<file path="src/rtl/rsa_pkg.sv">
// Shared definitions for the modular-exponentiation engine: FSM encodings,
// default operand width and the cycle-latency formula.
package rsa_pkg;

  localparam int WIDTH_DEFAULT = 128;

  typedef enum logic [3:0] {
    ST_IDLE     = 4'd0,
    ST_CHECK    = 4'd1,
    ST_SQ       = 4'd2,
    ST_SQ_WAIT  = 4'd3,
    ST_MUL      = 4'd4,
    ST_MUL_WAIT = 4'd5,
    ST_NEXT     = 4'd6,
    ST_FIN      = 4'd7
  } state_t;

  // Cycles from the accepting edge to the edge at which done is seen high.
  function automatic int mod_exp_latency(input int width, input int nbits, input int pop);
    return 2 + (width + 2) * (nbits + pop);
  endfunction

endpackage

</file>
<file path="src/rtl/mod_mul_interleaved.sv">
// Interleaved (shift-and-add) modular multiplier: p = a*b mod n, one bit of a
// per cycle, MSB first. Requires a, b < n. done pulses WIDTH+1 cycles after go.
module mod_mul_interleaved #(
  parameter int WIDTH = 128
) (
  input  logic             clk,
  input  logic             reset_n,
  input  logic             go,
  input  logic [WIDTH-1:0] a,
  input  logic [WIDTH-1:0] b,
  input  logic [WIDTH-1:0] n,
  output logic [WIDTH-1:0] p,
  output logic             done
);

  localparam int CNT_W = (WIDTH > 1) ? $clog2(WIDTH) : 1;

  logic [WIDTH-1:0] a_sh, b_r, n_r, r, addend, r_next;
  logic [WIDTH+1:0] sum;
  logic [CNT_W-1:0] cnt;
  logic             run;

  // 2R + B < 3n, so two conditional subtracts bring the step back below n.
  function automatic logic [WIDTH-1:0] reduce2(input logic [WIDTH+1:0] x,
                                               input logic [WIDTH-1:0] m);
    logic [WIDTH+1:0] t;
    t = (x >= {2'b00, m}) ? x - {2'b00, m} : x;
    t = (t >= {2'b00, m}) ? t - {2'b00, m} : t;
    return t[WIDTH-1:0];
  endfunction

  assign addend = a_sh[WIDTH-1] ? b_r : '0;
  assign sum    = {1'b0, r, 1'b0} + {2'b00, addend};
  assign r_next = reduce2(sum, n_r);
  assign p      = r;

  always_ff @(posedge clk or negedge reset_n) begin
    if (!reset_n) begin
      run  <= 1'b0;
      done <= 1'b0;
      cnt  <= '0;
      r    <= '0;
    end else begin
      done <= 1'b0;
      if (go) begin
        run <= 1'b1;
        cnt <= CNT_W'(WIDTH - 1);
        r   <= '0;
      end else if (run) begin
        r <= r_next;
        if (cnt == '0) begin
          run  <= 1'b0;
          done <= 1'b1;
        end else begin
          cnt <= cnt - CNT_W'(1);
        end
      end
    end
  end

  always_ff @(posedge clk) begin
    if (go) begin
      a_sh <= a;
      b_r  <= b;
      n_r  <= n;
    end else if (run) begin
      a_sh <= a_sh << 1;
    end
  end

endmodule

</file>
<file path="src/rtl/mod_exp_engine.sv">
// Left-to-right square-and-multiply modular exponentiation over one shared
// interleaved multiplier. Option macro: MOD_EXP_SKIP_LEADING_ZEROS_EN.
module mod_exp_engine
  import rsa_pkg::*;
#(
  parameter int WIDTH     = WIDTH_DEFAULT,
  parameter int EXP_WIDTH = WIDTH
) (
  input  logic                 clk,
  input  logic                 reset_n,
  input  logic                 start,
  input  logic [WIDTH-1:0]     base,
  input  logic [EXP_WIDTH-1:0] exponent,
  input  logic [WIDTH-1:0]     modulus,
  output logic [WIDTH-1:0]     result,
  output logic                 busy,
  output logic                 done,
  output logic                 err
);

  localparam int               IDX_W = (EXP_WIDTH > 1) ? $clog2(EXP_WIDTH) : 1;
  localparam logic [WIDTH-1:0] ONE   = WIDTH'(1);

  state_t               state_q, state_d;
  logic [WIDTH-1:0]     base_q, mod_q, acc_q, mm_b, mm_p, fin_result;
  logic [EXP_WIDTH-1:0] exp_q, exp_aligned;
  logic [IDX_W-1:0]     idx_q, start_idx;
  logic                 accept, chk_err, skip_done, fin_entry, mm_go, mm_done;

  assign accept  = start && (state_q == ST_IDLE || state_q == ST_FIN);
  assign chk_err = (mod_q[WIDTH-1:1] == '0) || (base_q >= mod_q);

`ifdef MOD_EXP_SKIP_LEADING_ZEROS_EN
  logic [IDX_W-1:0] msb_idx;

  always_comb begin
    msb_idx = '0;
    for (int i = 0; i < EXP_WIDTH; i++) begin
      if (exp_q[i]) msb_idx = IDX_W'(i);
    end
  end

  // Align the leading one to the top so the scan always reads the MSB.
  assign start_idx   = msb_idx;
  assign exp_aligned = exp_q << (IDX_W'(EXP_WIDTH - 1) - msb_idx);
  assign skip_done   = (exp_q == '0);
`else
  assign start_idx   = IDX_W'(EXP_WIDTH - 1);
  assign exp_aligned = exp_q;
  assign skip_done   = 1'b0;
`endif

  // NEXT issues the following square itself so every operation costs WIDTH+2 cycles.
  always_comb begin
    state_d = state_q;
    mm_go   = 1'b0;
    mm_b    = acc_q;
    case (state_q)
      ST_IDLE:     if (accept) state_d = ST_CHECK;
      ST_CHECK:    state_d = (chk_err || skip_done) ? ST_FIN : ST_SQ;
      ST_SQ: begin
        mm_go   = 1'b1;
        state_d = ST_SQ_WAIT;
      end
      ST_SQ_WAIT: begin
        if (mm_done) begin
          if (exp_q[EXP_WIDTH-1]) state_d = ST_MUL;
          else if (idx_q == '0)   state_d = ST_FIN;
          else                    state_d = ST_NEXT;
        end
      end
      ST_MUL: begin
        mm_go   = 1'b1;
        mm_b    = base_q;
        state_d = ST_MUL_WAIT;
      end
      ST_MUL_WAIT: if (mm_done) state_d = (idx_q == '0) ? ST_FIN : ST_NEXT;
      ST_NEXT: begin
        mm_go   = 1'b1;
        state_d = ST_SQ_WAIT;
      end
      ST_FIN:      state_d = accept ? ST_CHECK : ST_IDLE;
      default:     state_d = ST_IDLE;
    endcase
  end

  assign fin_entry  = (state_d == ST_FIN);
  assign fin_result = (state_q == ST_CHECK) ? (chk_err ? '0 : ONE) : mm_p;

  always_ff @(posedge clk or negedge reset_n) begin
    if (!reset_n) begin
      state_q <= ST_IDLE;
      result  <= '0;
      busy    <= 1'b0;
      done    <= 1'b0;
      err     <= 1'b0;
    end else begin
      state_q <= state_d;
      done    <= fin_entry;
      if (accept)         busy <= 1'b1;
      else if (fin_entry) busy <= 1'b0;
      if (fin_entry) begin
        result <= fin_result;
        err    <= (state_q == ST_CHECK) && chk_err;
      end
    end
  end

  always_ff @(posedge clk) begin
    if (accept) begin
      base_q <= base;
      exp_q  <= exponent;
      mod_q  <= modulus;
    end
    case (state_q)
      ST_CHECK: begin
        acc_q <= ONE;
        idx_q <= start_idx;
        exp_q <= exp_aligned;
      end
      ST_SQ_WAIT, ST_MUL_WAIT: if (mm_done) acc_q <= mm_p;
      ST_NEXT: begin
        idx_q <= idx_q - IDX_W'(1);
        exp_q <= exp_q << 1;
      end
      default: ;
    endcase
  end

  mod_mul_interleaved #(.WIDTH(WIDTH)) u_mm (
    .clk     (clk),
    .reset_n (reset_n),
    .go      (mm_go),
    .a       (acc_q),
    .b       (mm_b),
    .n       (mod_q),
    .p       (mm_p),
    .done    (mm_done)
  );

endmodule

</file>
<file path="config.mk">
export PLATFORM = asap7
export DESIGN_NAME = mod_exp_engine
export DESIGN_NICKNAME = d
export VERILOG_FILES = /design/src/rtl/rsa_pkg.sv /design/src/rtl/mod_mul_interleaved.sv /design/src/rtl/mod_exp_engine.sv
export SDC_FILE = /design/constraint.sdc
export NUM_CORES = 2
export LEC_CHECK = 0
export BUFFER_PORTS_ARGS = -buffer_cell BUFx2_ASAP7_75t_R
export CAP_MARGIN = 20
export CELL_PAD_IN_SITES_DETAIL_PLACEMENT = 1
export CELL_PAD_IN_SITES_GLOBAL_PLACEMENT = 2
export CORE_UTILIZATION = 37
export CORNER = BC
export DETAILED_ROUTE_END_ITERATION = 10
export MAX_ROUTING_LAYER = M5
export PLACE_DENSITY_LB_ADDON = 0.12
export SKIP_CTS_REPAIR_TIMING = 1
export SYNTH_ARGS = -nofsm -noshare
export SYNTH_HDL_FRONTEND = slang
export SYNTH_HIERARCHICAL = 1
export SYNTH_MINIMUM_KEEP_SIZE = 0
export SYNTH_SLANG_ARGS = --single-unit
</file>
<file path="constraint.sdc">
# times in ps, capacitances in fF
create_clock -name clk -period 1070 [get_ports clk]
set_clock_uncertainty 15 [all_clocks]
set_input_delay 214 -clock clk [delete_from_list [all_inputs] [get_ports clk]]
set_output_delay 214 -clock clk [all_outputs]
set_load 3 [all_outputs]
</file>
* After elaboration in Yosys (flattened, before gate mapping)
Index checks and enable logic that the tools add are counted.
Operators by class: $add $sub $neg 5, multipliers 0, divide/modulo/power cells 0, order comparisons 3, eq/ne operators 10, shift-type cells 0, muxes and demuxes 35, bitwise gates (word level) 1, reductions and logical operators 19
Operators by type and width (number):
- 128-bit two-way mux | 10
- 128-bit one-hot mux with 2 select lines | 2
- 130-bit by 128-bit greater-or-equal comparator with 1-bit output | 2
- 129-bit by 128-bit adder with 130-bit output | 1
- 130-bit two-way mux | 1
- 130-bit by 128-bit subtractor with 130-bit output | 1
- 128-bit greater-or-equal comparator | 1
- 128-bit subtractor | 1
- 127-bit logical NOT | 1
- 4-bit one-hot mux with 7 select lines | 1
- 7-bit two-way mux | 3
- 4-bit by 3-bit == test with 1-bit output, second input constant | 5
- 7-bit logical NOT | 2
- 7-bit one-hot mux with 2 select lines | 1
- 7-bit by 1-bit subtractor with 7-bit output, second input constant | 2
- 1-bit two-way mux | 12
- 4-bit two-way mux | 3
- 2-bit nonzero test | 5
- 4-bit by 2-bit == test with 1-bit output, second input constant | 2
- 2-bit AND reduction | 3
- 4-bit by 1-bit == test with 1-bit output, second input constant | 1
- 4-bit logical NOT | 1
- 2-bit OR reduction | 2
- 3-bit two-way mux | 1
- 7 further kinds | 9
Storage, ports and cells: bits in registers 1175, latch bits 0, RAM bits 0, memory bits (read-only) 0, output and inout port bits 131, logic and storage cells 90, memories 0

* Logic depth before layout (Yosys ltp)
word-level depth 8, depth in mapped cells 58

* Hierarchy
Netlist, hierarchy kept.
By module, submodules not included:
- mod_mul_interleaved | instances 1, cells an instance 9201, area each 1077.681 um2, sequential area each 163.908 um2
- mod_exp_engine | instances 1, cells an instance 3679, area each 469.695 um2, sequential area each 202.137 um2

* Least setup slack after synthesis
OpenSTA, ideal clock, no wires.
path kind register to register, from register u_mm.a_sh[127], to register u_mm.r[105] (netlist: u_mm/p[105]), setup time 14.9 ps, data arrival time 1195.5 ps, slack -155.4 ps, stages on the path, launching flop included 57, buffers on the path 15, path through DFFHQNx1 > BUFx12f > BUFx12f > BUFx12f > BUFx6f > BUFx6f > BUFx6f > BUFx3 > BUFx3 > BUFx2 > OR2x2 > FAx1 > INVx1 > AOI211x1 > OR3x1 > BUFx2 > AO21x1 > BUFx2 > (+21 left out) > MAJx2 > OA211x2 > OA21x2 > OA211x2 > OA211x2 > OA211x2 > AND4x1 > OR2x2 > AO21x1 > AO21x1 > AND2x2 > OR3x2 > BUFx4f > BUFx4f > BUFx3 > NAND2x1 > XNOR2x2 > AO22x1
Between the ends: word-level cells in the longest chain between the ends 8, elaborated cells between the ends (all ways) 10, those cells by class add/sub: 3; order compare: 2; mux: 5
RTL lines:
- start: declaration | RTL line mod_mul_interleaved.sv:18 | logic [WIDTH-1:0] a_sh, b_r, n_r, r, addend, r_next;
- start signal: assignment | RTL line mod_mul_interleaved.sv:67 | a_sh <= a_sh << 1;
- 128-bit two-way mux * | RTL line mod_mul_interleaved.sv:32 | assign addend = a_sh[WIDTH-1] ? b_r : '0;
- 129-bit by 128-bit adder with 130-bit output * | RTL line mod_mul_interleaved.sv:33 | assign sum = {1'b0, r, 1'b0} + {2'b00, addend};
- 130-bit by 128-bit subtractor with 130-bit output or 130-bit by 128-bit greater-or-equal comparator with 1-bit output (tied branches) | RTL line mod_mul_interleaved.sv:27 | t = (x >= {2'b00, m}) ? x - {2'b00, m} : x;
- 130-bit two-way mux * | RTL line mod_mul_interleaved.sv:27
- 128-bit subtractor or 130-bit by 128-bit greater-or-equal comparator with 1-bit output (tied branches) | RTL line mod_mul_interleaved.sv:28 | t = (t >= {2'b00, m}) ? t - {2'b00, m} : t;
- 128-bit two-way mux * | RTL line mod_mul_interleaved.sv:28
- 128-bit two-way mux * | RTL line mod_mul_interleaved.sv:49 | end else if (run) begin
- 128-bit two-way mux * | RTL line mod_mul_interleaved.sv:45 | if (go) begin
- end signal: assignment | RTL line mod_mul_interleaved.sv:50 | r <= r_next;
- end: declaration | RTL line mod_mul_interleaved.sv:18
Mark *: on every way between the ends. The rest lies on a longest branch, timed or not. The select of a mux whose other input is x is not followed. A chain may end at the register's enable or synchronous reset.

* Final worst setup path
from register u_mm.a_sh[127], to register u_mm.r[17] (netlist: u_mm/p[17])
The elaborated chain is that of the path after synthesis.

==> impl_metrics.tcl <==
set metrics [dict create \
    synth_top_area_cell "DFFHQNx1" \
    cts_tree "done" \
    synth_area_leaders "DFFHQNx1 (17%), AO21x1 (10%), XNOR2x2 (8.6%)" \
    fmax_ghz 0.8368 \
    slowest_stage "DFFHQNx3" \
    multiInputGateArea_sq_um 1068 \
    synth_cells 12880 \
    whs_path_depth 1 \
    ff2ff_path_depth 47 \
    synth_top_area_share_pct 17.02 \
    post-route-drc-count 0 \
    synth-async-reset-ratio_pct 23.08 \
    critPathMaxStageDelay_ps 54 \
    path_max_fanout 10 \
    rows 239 \
    clk_latency_ps 105 \
    cts_max_level 3 \
    worstHoldPathType "reg -> reg" \
    crit_arrival_ps 1260 \
    synth.avg_cell_area_sq_um 0.1201 \
    initial_core_util_pct 37.10 \
    cp_common_cell "OA211x2" \
    place.gp.congestion 0.8007 \
    port_buffers 517 \
    worstMarginPinSlew_ps 335.4 \
    grt_use_total_pct 21.20 \
    cts_root_buf "BUFx16f" \
    synth-seq-area-share_pct 23.66 \
    grt_pass1_vias 123028 \
    fill_cells 27295 \
    syn_area_sq_um 1547 \
    end_kind "flop" \
    ant_nets 0 \
    worstPathRequired_ps 1135 \
    min-delay-start "acc_q[0]" \
    synth_cell_types 56 \
    area_growth_pct 17.86 \
    coreArea_sq_um 4171 \
    synth.ff_latch_count 1174 \
    dp.final_hpwl_microns 53060 \
    die_w_microns 66.67 \
    drv_slew 19 \
    drv_cap 0 \
    r2r-end "u_mm/p[17]" \
    outcome "complete, but fails checks" \
    via_count 138623 \
    synth_top_flop_cell "DFFHQNx1" \
    yosysWarnings 33 \
    top_level_ports 518 \
    grt_start_max_net_pins 112 \
    violations "slew limit, setup timing" \
    drt-wirelength-per-cell_microns 3.929 \
    post-route-min-period_ps 1195 \
    num_antenna_cells 0 \
    grt_overflow_total 0 \
    r2r_start "u_mm/a_sh[127]" \
    final_hold_viol_count 0 \
    drt_pre_antenna_iters 5 \
    die_area_sq_um 4445 \
    clk_path_buf_depth 4 \
    dp_slack_ps -98.14 \
    grt_setup_unrepaired "yes" \
    clkTransAtPathRegs_ps 15 \
    regArea_sq_um 366.1 \
    viasPerCell 8.598 \
    drt_iter0_markers 3549 \
    holdPathEnd "acc_q[0]" \
    min_period_over_period_pct 111.7 \
    wirelength_microns 63350 \
    fin_ws_ps -125.1 \
    r2r_slack_ps -125 \
    finalSetupViolCount 128 \
    die_y_microns 66.67 \
    criticalPathCategory "reg -> reg" \
    cts.sinks 1174 \
    nNetsFinal 15736 \
    drive_above_1_share_pct 49.21 \
    grt_pass1_wl_microns 85870 \
    cp-start-kind "flop" \
    cts_buffers 78 \
    maxSlewHeadroom_pct -4.807 \
]
[routing by layer]
| layer | share of wire [%] | routed length (microns) | vias up | GRT usage (%) |
|---|---|---|---|---|
| M4 | 10 | 6534 | 850 | 4.851 |
| M5 | 2.3 | 1444 | 0 | 2.182 |
| M1 | - | - | 49390 | - |
| M2 | 40 | 25410 | 80018 | 39.23 |
| M3 | 47 | 29960 | 8365 | 32.96 |
| M7 | 0 | 0 | - | - |
| M6 | 0 | 0 | 0 | - |
[area by class of cell]
class | instances | area share, %
repair buffers | 3023 | 14.70
well taps | 719 | 1.150
clock inverters | 35 | 0.3901
clock buffers | 103 | 2.040
tie cells | 271 | 0.6499
multi-input cells | 9772 | 58.54
inverters | 1026 | 2.464
flip-flops and latches | 1174 | 20.07
[stage by stage]
step | setup TNS, ps | util (%) | instance area, sq um | std cells | hold slack, ps
after floorplan | -11540 | - | 1561 | 13149 | 20.17
after global placement | -9240 | 42.57 | 1775 | 15964 | 21.39
after detailed placement | -10249 | 42.57 | 1775 | 15964 | 22.56
after CTS | -11591 | 43.63 | 1820 | 16102 | 16.98
after global routing | -14433 | 43.73 | 1824 | 16123 | 24.15
final | -13936 | 43.73 | 1824 | 16123 | 23.21
[cells in the final DEF (no fill, tap or decap), types with 338 or more instances in the layout]
cell,n
AND2x2,1383
AND3x1,686
AO21x1,1753
AO221x1,397
BUFx2,522
BUFx3,2323
DFFHQNx1,902
INVx1,1024
NAND2x1,690
NOR2x1,477
OA21x2,644
OR2x2,338
XNOR2x2,830
XOR2x2,369
[registers in the layout (all words and copies together) (netlist names), 128 cells and up]
name         cells
u_mm/n_r       128
mod_q          128
acc_q          128
u_mm/a_sh      128
u_mm/p         128
base_q         128
exp_aligned    128
result         128
u_mm/b_r       128
[cells by family after synthesis]
kind of cell / synth area share, %
adder cells (fa/ha/maj): 2.372
AND/OR/NAND/NOR: 24.90
AO/OA/AOI/OAI: 29.08
XOR/XNOR: 12.54
buffers and inverters: 7.448
flip-flops: 23.66
other: 0.005653
[worst max-delay path by stage]
stage               cells after the start  slack [ps]    endpoint            from
floorplan                              54         -96  u_mm/p[15]  u_mm/a_sh[127]
global placement                       46         -89  u_mm/p[54]  u_mm/a_sh[127]
detailed placement                     46         -98  u_mm/p[54]  u_mm/a_sh[127]
CTS                                    46        -116  u_mm/p[63]  u_mm/a_sh[127]
global route                           47        -130  u_mm/p[17]  u_mm/a_sh[127]
finish                                 47        -125  u_mm/p[17]  u_mm/a_sh[127]
[worst max-delay path: cells and delay by family (launching register included)]
family | cells | cell delay (ps)
compound gates | 20 | 440
xor+xnor | 4 | 108
fa+ha+maj | 2 | 43
buf+inv | 8 | 159
flops | 1 | 54
simple gates | 13 | 273
[synthesized netlist by cell type (all sizes together) (271+ instances only)]
library cell / count
XNOR2: 836
OA21: 644
MAJ: 275
DFFASRHQN: 271
INV: 1026
AO221: 403
AND2: 1386
OA211: 302
OR2: 338
AND3: 689
NOR2: 496
AO21: 1767
BUF: 906
XOR2: 373
NAND2: 693
DFFHQN: 903
Power is not shown: default switching activity piles up to over one toggle a cycle in this logic, so the estimate is an artifact.
